<file path="config.mk">
export PLATFORM = ihp-sg13g2
export DESIGN_NAME = fifo_rd_ctrl
export DESIGN_NICKNAME = d
export VERILOG_FILES = /design/src/rtl/fifo_pkg.sv /design/src/rtl/gray_sync.sv /design/src/rtl/fifo_rd_ctrl.sv
export SDC_FILE = /design/constraint.sdc
export NUM_CORES = 1
export LEC_CHECK = 0
export BUFFER_PORTS_ARGS = -buffer_cell sg13g2_buf_2
export CORE_UTILIZATION = 40
export CTS_BUF_LIST = sg13g2_buf_4 sg13g2_buf_8
export CTS_CLUSTER_SIZE = 7
export DETAILED_ROUTE_END_ITERATION = 10
export GPL_TIMING_DRIVEN = 0
export SKIP_LAST_GASP = 1
export SLEW_MARGIN = 20
export SYNTH_ARGS = -nofsm -noshare
export SYNTH_HDL_FRONTEND = slang
export SYNTH_HIERARCHICAL = 1
export SYNTH_SLANG_ARGS = --single-unit
export TNS_END_PERCENT = 50
</file>
<file path="constraint.sdc">
create_clock -name r_clk -period 1.42 [get_ports r_clk]
set_clock_uncertainty 0.05 [all_clocks]
set_input_delay 0.284 -clock r_clk [delete_from_list [all_inputs] [get_ports r_clk]]
set_output_delay 0.284 -clock r_clk [all_outputs]
set_load 0.01 [all_outputs]
</file>
<file path="src/rtl/fifo_pkg.sv">
// Shared FIFO-family package: default parameter constants and Gray-code helpers.
// The helpers work on a fixed maximum pointer width (12 address bits plus the
// wrap bit). Callers zero-extend narrower pointers and truncate the result.
// Zero upper bits stay zero under either conversion.
package fifo_pkg;

  localparam int FIFO_ADDRESS_SIZE = 3;
  localparam int FIFO_SYNC_STAGES  = 2;
  localparam int FIFO_AE_LEVEL     = 1;
  localparam int PTR_MAX_W         = 13;

  function automatic logic [PTR_MAX_W-1:0] bin_to_gray(input logic [PTR_MAX_W-1:0] b);
    return b ^ (b >> 1);
  endfunction

  function automatic logic [PTR_MAX_W-1:0] gray_to_bin(input logic [PTR_MAX_W-1:0] g);
    logic [PTR_MAX_W-1:0] b;
    b[PTR_MAX_W-1] = g[PTR_MAX_W-1];
    for (int i = PTR_MAX_W-2; i >= 0; i--) b[i] = b[i+1] ^ g[i];
    return b;
  endfunction

endpackage

</file>
<file path="src/rtl/gray_sync.sv">
// Multi-flop synchronizer for a Gray-coded pointer crossing into the local clock.
// Ports:
//   clk   : destination clock
//   rst_n : async active-low reset, clears every stage
//   d     : Gray pointer from the foreign domain
//   q     : synchronized pointer, STAGES edges behind d
module gray_sync #(
  parameter int WIDTH  = 4,
  parameter int STAGES = 2
) (
  input  logic             clk,
  input  logic             rst_n,
  input  logic [WIDTH-1:0] d,
  output logic [WIDTH-1:0] q
);

  (* ASYNC_REG = "TRUE" *) logic [STAGES-1:0][WIDTH-1:0] sync_q;

  always_ff @(posedge clk or negedge rst_n) begin
    if (!rst_n) sync_q <= '0;
    else        sync_q <= {sync_q[STAGES-2:0], d};
  end

  assign q = sync_q[STAGES-1];

endmodule

</file>
<file path="src/rtl/fifo_rd_ctrl.sv">
// Read-side controller of an async FIFO: read pointer, memory address, and
// registered empty / almost-empty / level / underflow flags.
// Ports:
//   r_clk, rrst_n   : read clock, async active-low reset
//   r_en            : consumer read request
//   w_ptr           : Gray write pointer from the write domain (async)
//   r_ptr           : registered Gray read pointer to the write domain
//   r_addr          : memory read address (low bits of binary read pointer)
//   r_empty         : registered empty flag
//   r_almost_empty  : registered, fill level <= AE_LEVEL
//   r_level         : registered fill level, 0 .. 2**ADDRESS_SIZE
//   r_underflow     : one-cycle pulse after a read request while empty
module fifo_rd_ctrl
  import fifo_pkg::*;
#(
  parameter int ADDRESS_SIZE = FIFO_ADDRESS_SIZE,
  parameter int SYNC_STAGES  = FIFO_SYNC_STAGES,
  parameter int AE_LEVEL     = FIFO_AE_LEVEL
) (
  input  logic                  r_clk,
  input  logic                  rrst_n,
  input  logic                  r_en,
  input  logic [ADDRESS_SIZE:0] w_ptr,
  output logic [ADDRESS_SIZE:0] r_ptr,
  output logic [ADDRESS_SIZE-1:0] r_addr,
  output logic                  r_empty,
  output logic                  r_almost_empty,
  output logic [ADDRESS_SIZE:0] r_level,
  output logic                  r_underflow
);

  localparam int PW = ADDRESS_SIZE + 1;

  logic [PW-1:0] wq_ptr, wq_bin;
  logic [PW-1:0] r_bin, r_bnext, r_gnext;
  logic [PW-1:0] level_next;
  logic          rd_ok;

  gray_sync #(.WIDTH(PW), .STAGES(SYNC_STAGES)) u_wsync (
    .clk  (r_clk),
    .rst_n(rrst_n),
    .d    (w_ptr),
    .q    (wq_ptr)
  );

  // Flags look at the post-read pointer and the current synchronized write
  // pointer together, so a read and a write-pointer change in the same cycle
  // need no arbitration. Modulo arithmetic makes pointer wrap transparent.
  always_comb begin
    rd_ok      = r_en & ~r_empty;
    r_bnext    = r_bin + PW'(rd_ok);
    r_gnext    = PW'(bin_to_gray(PTR_MAX_W'(r_bnext)));
    wq_bin     = PW'(gray_to_bin(PTR_MAX_W'(wq_ptr)));
    level_next = wq_bin - r_bnext;
  end

  always_ff @(posedge r_clk or negedge rrst_n) begin
    if (!rrst_n) begin
      r_bin          <= '0;
      r_ptr          <= '0;
      r_empty        <= 1'b1;
      r_almost_empty <= 1'b1;
      r_level        <= '0;
      r_underflow    <= 1'b0;
    end else begin
      r_bin          <= r_bnext;
      r_ptr          <= r_gnext;
      r_empty        <= (r_gnext == wq_ptr);
      r_almost_empty <= (level_next <= PW'(AE_LEVEL));
      r_level        <= level_next;
      r_underflow    <= r_en & r_empty;
    end
  end

  assign r_addr = r_bin[ADDRESS_SIZE-1:0];

endmodule

</file>
<file path="ihp-sg13g2_excerpts/config.mk">
# From ihp-sg13g2/config.mk (excerpt)
# A value set with ?= is a default, which the design's own settings replace.
export DONT_USE_CELLS += \
sg13g2_lgcp_1 \
sg13g2_sighold \
sg13g2_slgcp_1 \
sg13g2_dfrbp_2
export IO_PLACER_V ?= Metal2
export IO_PLACER_H ?= Metal3
export CORE_MARGIN ?= 17.5
export PLACE_DENSITY ?= 0.65
export MIN_ROUTING_LAYER    ?= Metal2
export MAX_ROUTING_LAYER    ?= Metal5
</file>
<file path="ihp-sg13g2_excerpts/tech.lef">
# From ihp-sg13g2/lef/sg13g2_tech.lef (excerpt)
LAYER Metal1
  TYPE ROUTING ;
  DIRECTION HORIZONTAL ;
  PITCH 0.42 ;
  WIDTH 0.16 ;
END Metal1
LAYER Metal2
  TYPE ROUTING ;
  DIRECTION VERTICAL ;
  PITCH 0.48 ;
  WIDTH 0.20 ;
END Metal2
LAYER Metal3
  TYPE ROUTING ;
  DIRECTION HORIZONTAL ;
  PITCH 0.42 ;
  WIDTH 0.20 ;
END Metal3
LAYER Metal4
  TYPE ROUTING ;
  DIRECTION VERTICAL ;
  PITCH 0.48 ;
  WIDTH 0.20 ;
END Metal4
LAYER Metal5
  TYPE ROUTING ;
  DIRECTION HORIZONTAL ;
  PITCH 0.42 ;
  WIDTH 0.20 ;
END Metal5
# From ihp-sg13g2/lef/sg13g2_stdcell.lef (excerpt)
SITE CoreSite
  CLASS CORE ;
  SIZE 0.48 BY 3.78 ;
END CoreSite
</file>
<file path="ihp-sg13g2_excerpts/setRC.tcl">
# From ihp-sg13g2/setRC.tcl (excerpt)
# Resistance in kohm and capacitance in pF, per um of wire. Final timing uses extracted values instead.
set_layer_rc -layer Metal2 -resistance 2.53519E-03 -capacitance 1.69121E-04
set_layer_rc -layer Metal3 -resistance 1.54329E-03 -capacitance 1.82832E-04
set_layer_rc -layer Metal4 -resistance 6.31424E-04 -capacitance 1.66454E-04
set_layer_rc -layer Metal5 -resistance 6.84051E-04 -capacitance 8.57431E-05
set_wire_rc -signal -resistance 2.07259E-03 -capacitance 1.73072E-04
set_wire_rc -clock -resistance 2.48603E-03 -capacitance 1.44812E-04
</file>
<file path="ihp-sg13g2_excerpts/cells.lib">
/* Parts of the Liberty data used for synthesis and timing (excerpt, values as in the source). It
   holds, for a selection of cell families, the type with the most total area after synthesis (run
   1). It also covers part of the worst setup path after synthesis (run 1). Delay tables are given
   for some arcs of that path. Of an arc's conditions, only those that set its delay on the path are
   kept. Other cells, attributes and tables are omitted. */
/* ihp-sg13g2/lib/sg13g2_stdcell_typ_1p20V_25C.lib */
library (sg13g2_stdcell_typ_1p20V_25C) {
  delay_model : table_lookup;
  capacitive_load_unit (1,pf);
  leakage_power_unit : "1pW";
  time_unit : "1ns";
  voltage_unit : "1V";
  input_threshold_pct_fall : 50;
  input_threshold_pct_rise : 50;
  nom_temperature : 25;
  nom_voltage : 1.2;
  output_threshold_pct_fall : 50;
  output_threshold_pct_rise : 50;
  slew_lower_threshold_pct_fall : 20;
  slew_lower_threshold_pct_rise : 20;
  slew_upper_threshold_pct_fall : 80;
  slew_upper_threshold_pct_rise : 80;
  operating_conditions (sg13g2_stdcell_typ_1p20V_25C) {
    process : 1;
    temperature : 25;
    voltage : 1.2;
  }
  lu_table_template (TIMING_DELAY_7x7ds1) {
    variable_1 : input_net_transition;
    variable_2 : total_output_net_capacitance;
  }
  cell (sg13g2_a21oi_1) {
    area : 9.072;
    cell_leakage_power : 114.477;
    pin (Y) {
      direction : "output";
      function : "!((A1*A2)+B1)";
    }
    pin (A1) {
      direction : "input";
      capacitance : 0.00301392;
      rise_capacitance : 0.00298592;
      fall_capacitance : 0.00304192;
    }
    pin (A2) {
      direction : "input";
      capacitance : 0.00304949;
      rise_capacitance : 0.00309582;
      fall_capacitance : 0.00300316;
    }
    pin (B1) {
      direction : "input";
      capacitance : 0.00287829;
      rise_capacitance : 0.0029488;
      fall_capacitance : 0.00280779;
    }
  }
  cell (sg13g2_a221oi_1) {
    area : 14.5152;
    pin (Y) {
      direction : "output";
      function : "!((A1*A2)+(B1*B2)+C1)";
      timing () {
        related_pin : "B1";
        timing_sense : negative_unate;
        timing_type : combinational;
        when : "(A1 * !A2 * B2 * !C1)";
        cell_rise (TIMING_DELAY_7x7ds1) {
          index_1 ("0.0186, 0.0966, 0.174, 0.3294, 0.6408, 1.263, 2.5074");
          index_2 ("0.001, 0.0234, 0.039, 0.0648, 0.108, 0.18, 0.3");
          values ( \
            "0.0954356, 0.296232, 0.433787, 0.660945, 1.04095, 1.67418, 2.72955", \
            "0.122105, 0.32595, 0.464102, 0.691878, 1.0722, 1.70558, 2.76193", \
            "0.141586, 0.351917, 0.490416, 0.718543, 1.0994, 1.73289, 2.78956", \
            "0.169938, 0.40228, 0.54362, 0.772564, 1.15366, 1.78748, 2.84372", \
            "0.207464, 0.48954, 0.64349, 0.881386, 1.26593, 1.90095, 2.95675", \
            "0.254606, 0.618826, 0.801697, 1.06937, 1.4767, 2.12261, 3.17955", \
            "0.323366, 0.80188, 1.03714, 1.36095, 1.83484, 2.5348, 3.6255" \
          );
        }
      }
    }
    pin (A1) {
      direction : "input";
      capacitance : 0.00296655;
      rise_capacitance : 0.00294125;
      fall_capacitance : 0.00299185;
    }
    pin (A2) {
      direction : "input";
      capacitance : 0.00300247;
      rise_capacitance : 0.00305076;
      fall_capacitance : 0.00295419;
    }
    pin (B1) {
      direction : "input";
      capacitance : 0.00292453;
      rise_capacitance : 0.00291621;
      fall_capacitance : 0.00293285;
    }
    pin (B2) {
      direction : "input";
      capacitance : 0.00302059;
      rise_capacitance : 0.00308525;
      fall_capacitance : 0.00295594;
    }
    pin (C1) {
      direction : "input";
      capacitance : 0.0028559;
      rise_capacitance : 0.00293337;
      fall_capacitance : 0.00277843;
    }
  }
  cell (sg13g2_dfrbpq_1) {
    area : 48.9888;
    cell_leakage_power : 510.516;
    pin (Q) {
      direction : "output";
      function : "IQ";
    }
    pin (CLK) {
      direction : "input";
      capacitance : 0.00276968;
      rise_capacitance : 0.00296935;
      fall_capacitance : 0.00253673;
    }
    pin (D) {
      direction : "input";
      capacitance : 0.00141962;
      rise_capacitance : 0.00140953;
      fall_capacitance : 0.00142972;
    }
    pin (RESET_B) {
      direction : "input";
      capacitance : 0.00508666;
      rise_capacitance : 0.00509659;
      fall_capacitance : 0.00507838;
    }
    ff (IQ,IQN) {
      clear : "RESET_B'";
      clocked_on : "CLK";
      next_state : "D";
    }
  }
  cell (sg13g2_nor2_1) {
    area : 7.2576;
    cell_leakage_power : 82.9235;
    pin (Y) {
      direction : "output";
      function : "!(A+B)";
    }
    pin (A) {
      direction : "input";
      capacitance : 0.00304068;
      rise_capacitance : 0.00301218;
      fall_capacitance : 0.00306918;
    }
    pin (B) {
      direction : "input";
      capacitance : 0.00291906;
      rise_capacitance : 0.00299277;
      fall_capacitance : 0.00284534;
    }
  }
  cell (sg13g2_nor4_2) {
    area : 21.7728;
    pin (Y) {
      direction : "output";
      function : "!(A+B+C+D)";
      timing () {
        related_pin : "B";
        timing_sense : negative_unate;
        timing_type : combinational;
        cell_rise (TIMING_DELAY_7x7ds1) {
          index_1 ("0.0186, 0.0966, 0.174, 0.3294, 0.6408, 1.263, 2.5074");
          index_2 ("0.001, 0.0468, 0.078, 0.1296, 0.216, 0.36, 0.6");
          values ( \
            "0.106402, 0.381209, 0.565723, 0.870422, 1.38039, 2.23012, 3.64633", \
            "0.131772, 0.407908, 0.592791, 0.898184, 1.40872, 2.25888, 3.6756", \
            "0.148284, 0.429142, 0.614416, 0.91995, 1.43094, 2.28123, 3.69725", \
            "0.171035, 0.469407, 0.655678, 0.961455, 1.47611, 2.32276, 3.73989", \
            "0.198486, 0.541047, 0.735455, 1.04524, 1.55715, 2.40812, 3.82583", \
            "0.229612, 0.652975, 0.869757, 1.19948, 1.724, 2.5772, 3.99471", \
            "0.283305, 0.82364, 1.08197, 1.45514, 2.02385, 2.90841, 4.33699" \
          );
        }
      }
    }
    pin (A) {
      direction : "input";
      capacitance : 0.00575888;
      rise_capacitance : 0.00569235;
      fall_capacitance : 0.0058254;
    }
    pin (B) {
      direction : "input";
      capacitance : 0.00571716;
      rise_capacitance : 0.00569981;
      fall_capacitance : 0.0057345;
    }
    pin (C) {
      direction : "input";
      capacitance : 0.00567206;
      rise_capacitance : 0.00570015;
      fall_capacitance : 0.00564397;
    }
    pin (D) {
      direction : "input";
      capacitance : 0.00553397;
      rise_capacitance : 0.00571868;
      fall_capacitance : 0.00534926;
    }
  }
  cell (sg13g2_o21ai_1) {
    area : 9.072;
    cell_leakage_power : 126.64;
    pin (Y) {
      direction : "output";
      function : "!((A1+A2)*B1)";
    }
    pin (A1) {
      direction : "input";
      capacitance : 0.00337155;
      rise_capacitance : 0.00346418;
      fall_capacitance : 0.00327892;
    }
    pin (A2) {
      direction : "input";
      capacitance : 0.0033406;
      rise_capacitance : 0.00352754;
      fall_capacitance : 0.00315366;
    }
    pin (B1) {
      direction : "input";
      capacitance : 0.00320963;
      rise_capacitance : 0.00329962;
      fall_capacitance : 0.00311964;
    }
  }
  cell (sg13g2_xnor2_1) {
    area : 14.5152;
    cell_leakage_power : 194.767;
    pin (Y) {
      direction : "output";
      function : "!(A^B)";
    }
    pin (A) {
      direction : "input";
      capacitance : 0.00562179;
      rise_capacitance : 0.00565498;
      fall_capacitance : 0.0055886;
    }
    pin (B) {
      direction : "input";
      capacitance : 0.00508831;
      rise_capacitance : 0.00510961;
      fall_capacitance : 0.00506701;
    }
  }
}
</file>
==> Use of the excerpt's cells after synthesis (run 1) <==
{ "synth_cell_usage": {"columns": ["lib_cell", "n", "total_area_um2"], "rows": [
  ["dfrbpq_1", 22, 1077.8],
  ["xnor2_1", 17, 246.8],
  ["nor2_1", 13, 94.3],
  ["o21ai_1", 9, 81.6],
  ["a21oi_1", 8, 72.6],
  ["a221oi_1", 4, 58.1],
  ["nor4_2", 1, 21.8],
  ["types not in the excerpt (20)", 56, 591.3],
  ["total", 130, 2244.3]
]} }

==> Worst setup path after synthesis (run 1), arc by arc <==
Ideal clock, no wire load.
{ "synth_path_start": {"path_kind": "register to register", "launch_clk_at_ns": 0.0000} }
{ "synth_path_arcs": {"columns": ["lib_cell", "arc", "edge_in_out", "input_slew_ns", "fanout", "load_pF", "arc_delay_ns"], "rows": [
  ["dfrbpq_1", "CLK->Q", "rise->rise", 0.0000, 1, 0.0023, 0.1511],
  ["buf_1", "A->X", "rise->rise", 0.0221, 1, 0.0087, 0.0738],
  ["buf_8", "A->X", "rise->rise", 0.0455, 8, 0.0289, 0.0799],
  ["xnor2_1", "B->Y", "rise->rise", 0.0290, 1, 0.0039, 0.0809],
  ["buf_4", "A->X", "rise->rise", 0.0690, 10, 0.0406, 0.1304],
  ["xnor2_1", "B->Y", "rise->fall", 0.0582, 5, 0.0177, 0.1298],
  ["a221oi_1", "B1->Y", "fall->rise", 0.1264, 4, 0.0110, 0.2221],
  ["a21oi_1", "A1->Y", "rise->fall", 0.2058, 1, 0.0057, 0.1202],
  ["nor4_2", "B->Y", "fall->rise", 0.0846, 1, 0.0052, 0.1533],
  ["xor2_1", "B->X", "rise->rise", 0.1117, 2, 0.0060, 0.1395],
  ["a22oi_1", "B2->Y", "rise->fall", 0.0782, 1, 0.0014, 0.0559]
]} }
{ "synth_path_end": {"t_arrival_ns": 1.3369, "required_time_ns": 1.2425, "slack_ns": -0.0944} }

==> metrics.txt, run 1 <==
Worst-path clk slew=0.04 ns; hold_buf cts=0; # Taps=0; post-synth top area share=0.480; register area share after synthesis=0.480; layout net count=183; Post-Route WL=4000 um; via count of the routed design=1045; share of cells above drive strength 1=0.233; syn_nets=137; clock sink total=22; wire per inst=roughly 23 um; GRT Total Usage=0.0491; core box area=0.00534 mm2; post-route ant nets=0; outcome=finished with violations; Worst Path Arrival=1.50 ns; Crit Path Max Fanout=4; Layout Cells excl Fill=between 150 and 200; die area=0.0121 mm2; H-tree depth=2; Port Buffer Count=20; HP Class=input pin to register; unrepaired setup endpoints after global routing=true; final hold slack=0.124 ns; ranking of synthesized cells by area=dfrbpq_1 48%, xnor2_1 11%, nor2_1 4.2%; cell taking the most area after synthesis=dfrbpq_1; final hold vios=0; Final Setup Violations=2; Iteration-0 DRC Markers=between 90 and 100; crit path buf inv count=2; vias in the first global route=1037; CTS root buffer=buf_4; max-fanout violation count=0; post-place instance area=between 0.002 and 0.0025 mm2; total grt overflow=0; first-pass GRT wire length=6520 um; failing checks=negative setup slack; fmax=673 MHz; register bit total from synthesis=22; Initial Util=0.420; largest net degree at the start of global routing=9; pwr dens=970 mW/mm2; Cell Area, Synth=0.00224 mm2; sw frac=0.300; Syn Inst Count=130; CP delay by family, top=compound AO/OA/AOI/OAI gates; fin crit share=1.05; Synth-to-Final Area Change=18.1%; worst skew pair latency=0.19 ns; FILL cells=323; chip width=110 um; clock power share=0.105; Num CTS Buffers=5; WS Path Type=register to register; Register Area=0.00108 mm2; Sequential Power Share=0.458; Multi-input gate area=989 um2; # rows=19; actual slew at the worst max-slew pin=0.230 ns; CP endpoint kind=register; Lkg Pwr=180 nW; GR Layer Usage Metal4=0; DR pass1 iterations=4; # diodes=0; Vias/cell=5.94; Top Ports=21; crit-path cells=xnor2_1 > buf_4 > mux2_1 > a221oi_1 > buf_2 > a21oi_2 > nor4_2 > xor2_1 > a22oi_1; dpl cells=between 150 and 200; Yosys warnings=4; Power Internal=1.80 mW; clk buf depth=2; CP required=1.44 ns; Post-DP HPWL=2960 um; Metal3 Resource Use GR=0.0737; Crit-path slowest cell=dfrbpq_2; Slew HR=0.908; post-synth cell types=27; Placer Congestion=0.465; Max Cap Violations=0; Net Switching=around 0.77 mW; CP startpoint kind=register; slowest stage delay, CP=approximately 0.21 ns; final worst slack=-0.0652 ns; busiest layer in global routing=Metal2; Final min period=approximately 1.5 ns; Worst VDD drop=8.13 mV; Post-Layout Inst Area=0.00265 mm2; antenna violations before repair=0; # DRC=0; Final Max Tran Viols=0; CTS tree=done; Comb power frac=0.437; Die Y-Extent=110 um; Avg Inst Size Synth=17.3 um2; Metal2 usage=0.130
-- power groups by stage --
stage / Sequential (mW) / Combinational [mW] / Clock [mW]
global placement: 1.18 / 1.00 / 0
finish: 1.18 / 1.12 / 0.270
detailed placement: 1.18 / 1.07 / 0
global route: 1.19 / 1.24 / 0.307
floorplan: 1.21 / 0.709 / 0
CTS: 1.18 / 1.10 / 0.280
-- flip-flops by register name, indices dropped and copies added (netlist names) --
| register | count |
|---|---|
| r_bin | 4 |
| r_underflow | 1 |
| r_empty | 1 |
| r_level | 4 |
| u_wsync/q | 4 |
| u_wsync/sync_q | 4 |
| r_almost_empty | 1 |
| r_ptr | 3 |
-- metrics by stage --
stage                     total power [mW]  setup TNS (ns)  setup WS, ns   util
after floorplan                       1.92          -0.160       -0.0944      -
after global placement                2.18          -0.579        -0.307  0.454
after detailed placement              2.25           -1.36        -0.623  0.465
after CTS                             2.56          -0.332        -0.166  0.496
after global routing                  2.74          -0.282        -0.132  0.496
final                                 2.57         -0.0831       -0.0652  0.496
-- final cells by class --
cell class,count,share of cell area
inverter,7,0.0151
timing repair buffer,43,0.133
buffer,9,0.0383
sequential,22,0.409
clock buffer,5,0.0274
multi-input combinational,88,0.373
clock inverter,2,0.00411
-- layer usage --
layer	wire (um)	vias up
Metal1	-	547
Metal2	2200	467
Metal3	1630	31
Metal4	162	0
Metal5	0	-
-- cell usage in the layout, fill, tap and decap left out, drive strengths merged --
master,netlist,routed
nand3b,1,1
mux2,2,2
and3,1,1
o21ai,9,9
nand4,1,1
and4,2,2
mux4,1,1
and2,1,1
nor3,2,2
nor2,13,13
dfrbpq,22,22
a22oi,4,4
inv,7,9
xnor2,17,17
xor2,3,3
nand2b,3,3
a21oi,8,8
nor2b,4,4
nor4,3,3
nand3,1,1
nand2,8,8
a221oi,4,4
buf,13,57
-- Yosys cell counts (all sizes together) --
| cell type | n |
|---|---|
| dfrbpq | 22 |
| xnor2 | 17 |
| buf | 13 |
| nor2 | 13 |
| o21ai | 9 |
| a21oi | 8 |
| nand2 | 8 |
| inv | 7 |
| a221oi | 4 |
| a22oi | 4 |
| nor2b | 4 |
| nand2b | 3 |
| nor4 | 3 |
| xor2 | 3 |
| and4 | 2 |
| mux2 | 2 |
| nor3 | 2 |
| and2 | 1 |
| and3 | 1 |
| mux4 | 1 |
| nand3 | 1 |
| nand3b | 1 |
| nand4 | 1 |
-- cell families (layout without fill, tap and decap cells) --
kind of cell | count (synthesis) | count (layout) | share of synthesized area
buffers and inverters | 20 | 66 | 0.0825
AO/OA/AOI/OAI | 25 | 25 | 0.114
XOR/XNOR | 20 | 20 | 0.129
flip-flops | 22 | 22 | 0.480
AND/OR/NAND/NOR | 40 | 40 | 0.161
multiplexers | 3 | 3 | 0.0331
-- path summary, 6_finish.rpt --
kind                                    from                end  slack (ns)  depth (start not counted)
max reg2reg                     u_wsync/q[2]     r_almost_empty       -0.07                          9
max in group asynchronous             rrst_n           r_bin[3]        0.57                          3
max                             u_wsync/q[2]     r_almost_empty       -0.07                          9
min                                 w_ptr[2]  u_wsync/sync_q[2]        0.12                          1
min in group asynchronous             rrst_n           r_ptr[1]        0.46                          2
min reg2reg                u_wsync/sync_q[0]       u_wsync/q[0]        0.15                          0
-- timing repair --
action / in CTS / in global routing
pin swaps: 6 / 11
setup buffers: 7 / 9
gates resized for setup: 6 / 6
setup endpoints to repair: 6 / 4
-- worst register-to-register path, stage by stage (launching register included) --
cell,delay (ns)
dfrbpq_2,0.21
xnor2_1,0.09
buf_4,0.12
mux2_1,0.16
a221oi_1,0.12
buf_2,0.14
a21oi_2,0.07
nor4_2,0.15
xor2_1,0.16
a22oi_1,0.08
(Power assumes the default switching activity.)
==> inputs of run 2 (changes only) <==
Settings changed: CELL_PAD_IN_SITES_DETAIL_PLACEMENT set to 0, CELL_PAD_IN_SITES_GLOBAL_PLACEMENT set to 1, CTS_BUF_LIST sg13g2_buf_4 sg13g2_buf_8 to sg13g2_buf_2 sg13g2_buf_4 sg13g2_buf_8, PLACE_DENSITY_LB_ADDON set to 0.1, RECOVER_POWER set to 25.
==> run 2 against run 1 <==
The run still ends with negative setup slack unresolved. Non-clock buffer count unchanged. Via count fell by 3.5%. Largest cell class unchanged. Utilization up 0.81 points. Sequential power about the same. Count of clock-buffer cells in the layout did not move. Global-route usage down 0.43 points. Final cell count did not move.
==> metrics.txt, run 2 (same netlist as run 1, synthesis figures left out) <==
reg2reg setup slack=-0.13 ns; most frequent cells in the layout=24 x buf_1, 23 x buf_2, 20 x dfrbpq_1, 17 x xnor2_1, 13 x nor2_1; clock sink total=22; Worst Path Arrival=1.56 ns; fmax=647 MHz; Worst-path clk slew=about 0.040 ns; CP delay by family, top=buffers and inverters; failing checks=negative setup slack; Metal2 Wirelength=1980 um; via count of the routed design=between 1000 and 1500; CP endpoint kind=register; H-tree depth=2; worst skew pair latency=0.19 ns; Iteration-0 DRC Markers=39; Num CTS Buffers=5; Initial Util=0.420; crit-path cells=xnor2_1 > buf_4 > buf_8 > xnor2_1 > a221oi_1 > buf_2 > buf_1 > and4_1 > nor4_2 > xor2_1 > a22oi_1; slowest stage delay, CP=0.20 ns; Final Max Tran Viols=0; Vias/cell=5.73; vias in the first global route=1003; pwr dens=~950 mW/mm2; CP startpoint kind=register; layout net count=183; largest net degree at the start of global routing=9; Placer Congestion=around 0.49; core box area=0.00534 mm2; FILL cells=307; Max Cap Violations=0; die area=roughly 0.012 mm2; # Taps=0; Crit-path slowest cell=dfrbpq_2; max-fanout violation count=0; antenna violations before repair=0; post-place instance area=0.00248 mm2; Top Ports=21; Crit Path Max Fanout=4; hold_buf cts=0; # diodes=0; outcome=finished with violations; final worst slack=-0.125 ns; CTS tree=done; Post-Layout Inst Area=between 0.002 and 0.003 mm2; total grt overflow=0; top routing layer used=Metal4; chip width=110 um; Lkg Pwr=183 nW; HP Class=input pin to register; # rows=19; crit path buf inv count=4; dpl cells=158; wire per inst=around 22 um; CTS root buffer=buf_4; Total Power=2.56 mW; Post-DP HPWL=2730 um; commonest non-fill, non-tap cell in the layout=buf_1; Worst VDD drop=between 4 and 5 mV; fin crit share=1.09; Die Y-Extent=about 110 um; post-route ant nets=0; clk buf depth=2; Post-Route WL=3790 um; unrepaired setup endpoints after global routing=true; DR pass1 iterations=4; CP required=1.43 ns; Synth-to-Final Area Change=20.0%; actual slew at the worst max-slew pin=0.227 ns; Final min period=approximately 1.5 ns; GRT Total Usage=0.0448; DR WL Metal3=1690 um; Layout Cells excl Fill=176; share of cells above drive strength 1=0.210; Most common cell on crit path=xnor2_1; Port Buffer Count=20; final hold vios=0; WS Path Type=register to register; Metal4 Wirelength=roughly 120 um; Final Setup Violations=2; Slew HR=0.910; first-pass GRT wire length=5970 um; # DRC=0
## run 2: cell count changes in the layout (fill, tap and decap cells not counted)
cell      delta
dfrbpq_1     +1
dfrbpq_2     -1
and4_1       +1
and4_2       -1
buf_1        +1
buf_16       +1
inv_2        -1
buf_8        +1
buf_2        -3
inv_1        +1
## run 2: path summary, 6_finish.rpt
kind | end | from | depth (start not counted)
worst max-delay path | r_almost_empty | u_wsync/q[2] | 11
worst min-delay path | u_wsync/sync_q[1] | w_ptr[1] | 1
worst max register to register | r_almost_empty | u_wsync/q[2] | 11
worst min register to register | u_wsync/q[2] | u_wsync/sync_q[2] | 0
max in group asynchronous | u_wsync/sync_q[3] | rrst_n | 3
min in group asynchronous | r_ptr[2] | rrst_n | 1
## run 2: stage by stage
step / hold slack [ns] / setup WS (ns) / TNS (ns) / util
floorplan: 0.134 / -0.0944 / -0.160 / -
global placement: 0.134 / -0.276 / -0.520 / 0.454
detailed placement: 0.134 / -0.384 / -0.814 / 0.465
CTS: 0.123 / -0.0945 / -0.147 / 0.490
global route: 0.113 / -0.199 / -0.491 / 0.504
finish: 0.130 / -0.125 / -0.199 / 0.504
## run 2: final cells by class
type,count,area (um2),area share
flip-flops and latches,22,1080,0.401
multi-input cells,88,987,0.366
repair buffers,42,396,0.147
plain buffers,10,109,0.0404
clock buffers,5,72.6,0.0269
inverters,7,38.1,0.0141
clock inverters,2,10.9,0.00404
## run 2: power breakdown
group	internal (mW)	switching, mW
sequential	1.12	0.0471
clock	0.134	0.130
combinational	0.547	0.582
total	1.80	0.759
## run 2: worst register-to-register path: stages (launching register included)
cell and delay [ns]:
dfrbpq_2 0.20, xnor2_1 0.09, buf_4 0.13, buf_8 0.07, xnor2_1 0.08, a221oi_1 0.20
buf_2 0.14, buf_1 0.08, and4_1 0.14, nor4_2 0.05, xor2_1 0.11, a22oi_1 0.08
## run 2: repair_timing
item,in CTS,in global routing
resized for setup,4,4
pin swaps,4,6
setup endpoints to repair,3,4
setup buffers,6,8
## run 2: routing by layer
layer   global-route usage  up-vias
Metal1                   -      545
Metal5                   0        -
Metal2               0.114      445
Metal4                   0        0
Metal3              0.0713       18
==> inputs of run 3 (changes only) <==
Settings changed: ABC_AREA set to 1.
==> run 3 against run 2 <==
Synthesized cell count down 31%. Hold slack worse by 0.012 ns. Via count down 40%. Synthesized area down 25%. Final cell count down 28%. Sequential share of layout area up 14 points. Largest cell class unchanged. Sequential cell count unchanged. The flow now finishes without violations. Die area down 17%. Non-clock buffer count down 19. Power down 20%. Critical endpoint unchanged. Global-route usage down 0.62 points. Final area down 26%.
==> metrics.txt, run 3 <==
outcome=completed; hold_buf cts=0; most common cell in the netlist=dfrbpq_1; # Taps=0; DR WL Metal3=1010 um; post-synth cell types=15; total grt overflow=0; syn_nets=97; clk buf depth=2; CP endpoint kind=register; layout net count=between 100 and 150; CP delay by family, top=simple AND/OR/NAND/NOR gates; Top FF cell, synth=dfrbpq_1; wire per inst=18.8 um; DR pass1 iterations=4; Num CTS Buffers=5; Final Setup Violations=0; reg2reg setup slack=0.14 ns; fmax=783 MHz; # DRC=0; WP depth=8; Compound-Gate Fraction of Synth Area=0.0161; post-synth top area share=0.638; Metal4 Wirelength=21 um; Lkg Pwr=127 nW; Post-Route WL=2370 um; Vias/cell=4.82; final core utilization=0.515; simple-gate portion of the synthesized area=0.175; most frequent cells in the layout=26 x buf_2, 20 x dfrbpq_1, 15 x inv_1, 14 x nand2_1, 12 x buf_1; Port Buffer Count=20; Hold Path Cell Cnt=1; Total Power=~2 mW; Slew HR=0.912; unrepaired setup endpoints after global routing=false; slowest stage delay, CP=0.22 ns; fin crit share=0.899; Cell Area, Synth=~0.0017 mm2; antenna violations before repair=0; ranking of synthesized cells by area=dfrbpq_1 64%, xnor2_1 9.5%, nand2_1 6.4%; CP Capture Point=r_almost_empty; Synth-to-Final Area Change=18.7%; Worst-path clk slew=0.07 ns; register area share after synthesis=0.638; Worst Reg-to-Reg Cells=8; largest net degree at the start of global routing=9; Final Max Tran Viols=0; WS Path Type=register to register; Top Ports=21; actual slew at the worst max-slew pin=roughly 0.22 ns; H-tree depth=2; CP startpoint kind=register; commonest non-fill, non-tap cell in the layout=buf_2; clock sink total=22; Yosys warnings=4; CTS tree=done; Initial Util=0.434; R2R Path Start=r_bin[0]; pwr dens=about 1000 mW/mm2; Final min period=1.28 ns; share of cells above drive strength 1=0.278; reg-to-reg endpoint=r_almost_empty; first-pass GRT wire length=about 3800 um; Placer Congestion=0.473; post-route ant nets=0; Avg Inst Size Synth=18.8 um2; final setup TNS=0 ns; worst skew pair latency=0.20 ns; core box area=just under 0.004 mm2; Crit Path Max Fanout=4; final hold vios=0; cell taking the most area after synthesis=dfrbpq_1; max-fanout violation count=0; Worst VDD drop=between 10 and 15 mV; Post-Layout Inst Area=0.00200 mm2; CTS root buffer=buf_2; Die Y-Extent=100 um; chip width=around 100 um; mux contribution to synthesized area=0; crit path buf inv count=2; Post-DP HPWL=approximately 1800 um; main combinational cell family by area after synthesis=simple AND/OR/NAND/NOR gates; XOR/XNOR share of the synthesized area=0.112; # diodes=0; Crit-path slowest cell=dfrbpq_1; vias in the first global route=626; HP Class=input pin to register; crit path launch=r_bin[0]; CP required=1.45 ns; Most common cell on crit path=xnor2_1; Max Cap Violations=0; # rows=16; die area=roughly 0.010 mm2; Worst Path Arrival=1.30 ns; Iteration-0 DRC Markers=20; Syn Inst Count=90; crit-path cells=nand3_1 > xnor2_1 > buf_2 > buf_1 > o21ai_1 > xnor2_1 > nor2b_1 > a21oi_1; via count of the routed design=607; post-place instance area=between 0.0015 and 0.002 mm2; register bit total from synthesis=22; Metal2 Wirelength=1340 um; commonest cells in the synthesized netlist=22 x dfrbpq_1, 15 x nand2_1, 13 x inv_1; GRT Total Usage=0.0386
==> run 3: final cells by class <==
cell class,instances,area (um2)
plain buffers,2,14.5
clock buffers,5,45.4
clock inverters,2,10.9
fillers,227,1890
inverters,13,70.8
multi-input cells,51,519
flip-flops and latches,22,1080
repair buffers,31,263
==> run 3: layer usage <==
layer   vias up  GRT usage  share of wire
Metal4        0          0         0.0089
Metal2      244      0.102           0.57
Metal5        -          0              0
Metal3        5     0.0583           0.43
Metal1      358          -              -
==> run 3: worst min path at each step <==
stage                       from                end  slack, ns
2_1_floorplan  u_wsync/sync_q[0]       u_wsync/q[0]       0.13
3_3_place_gp   u_wsync/sync_q[0]       u_wsync/q[0]       0.13
3_5_place_dp   u_wsync/sync_q[0]       u_wsync/q[0]       0.14
4_1_cts                 w_ptr[2]  u_wsync/sync_q[2]       0.10
5_1_grt                 w_ptr[2]  u_wsync/sync_q[2]       0.07
6_report                w_ptr[2]  u_wsync/sync_q[2]       0.12
==> run 3: where the power goes <==
group / switching, mW / internal, mW
sequential: 0.0465 / 1.09
combinational: 0.380 / 0.341
clock: 0.125 / 0.0745
total: 0.551 / 1.50
==> run 3: what timing repair did <==
item / in CTS / in global routing
endpoints found under the hold margin: 0 / 0
resized for setup: 0 / 4
setup buffers: 0 / 7
endpoints found under the setup margin: 0 / 4
==> run 3: stage by stage <==
step	hold slack, ns	setup WS [ns]	std cells
finish	0.118	0.143	126
global route	0.0747	0.00320	126
CTS	0.104	0.00742	121
detailed placement	0.136	-0.0892	114
global placement	0.134	-0.0711	110
floorplan	0.134	0.148	90
==> run 3: cells by family after synthesis <==
kind of cell	after synthesis
AO/OA/AOI/OAI	3
buffers and inverters	17
XOR/XNOR	13
AND/OR/NAND/NOR	35
flip-flops	22
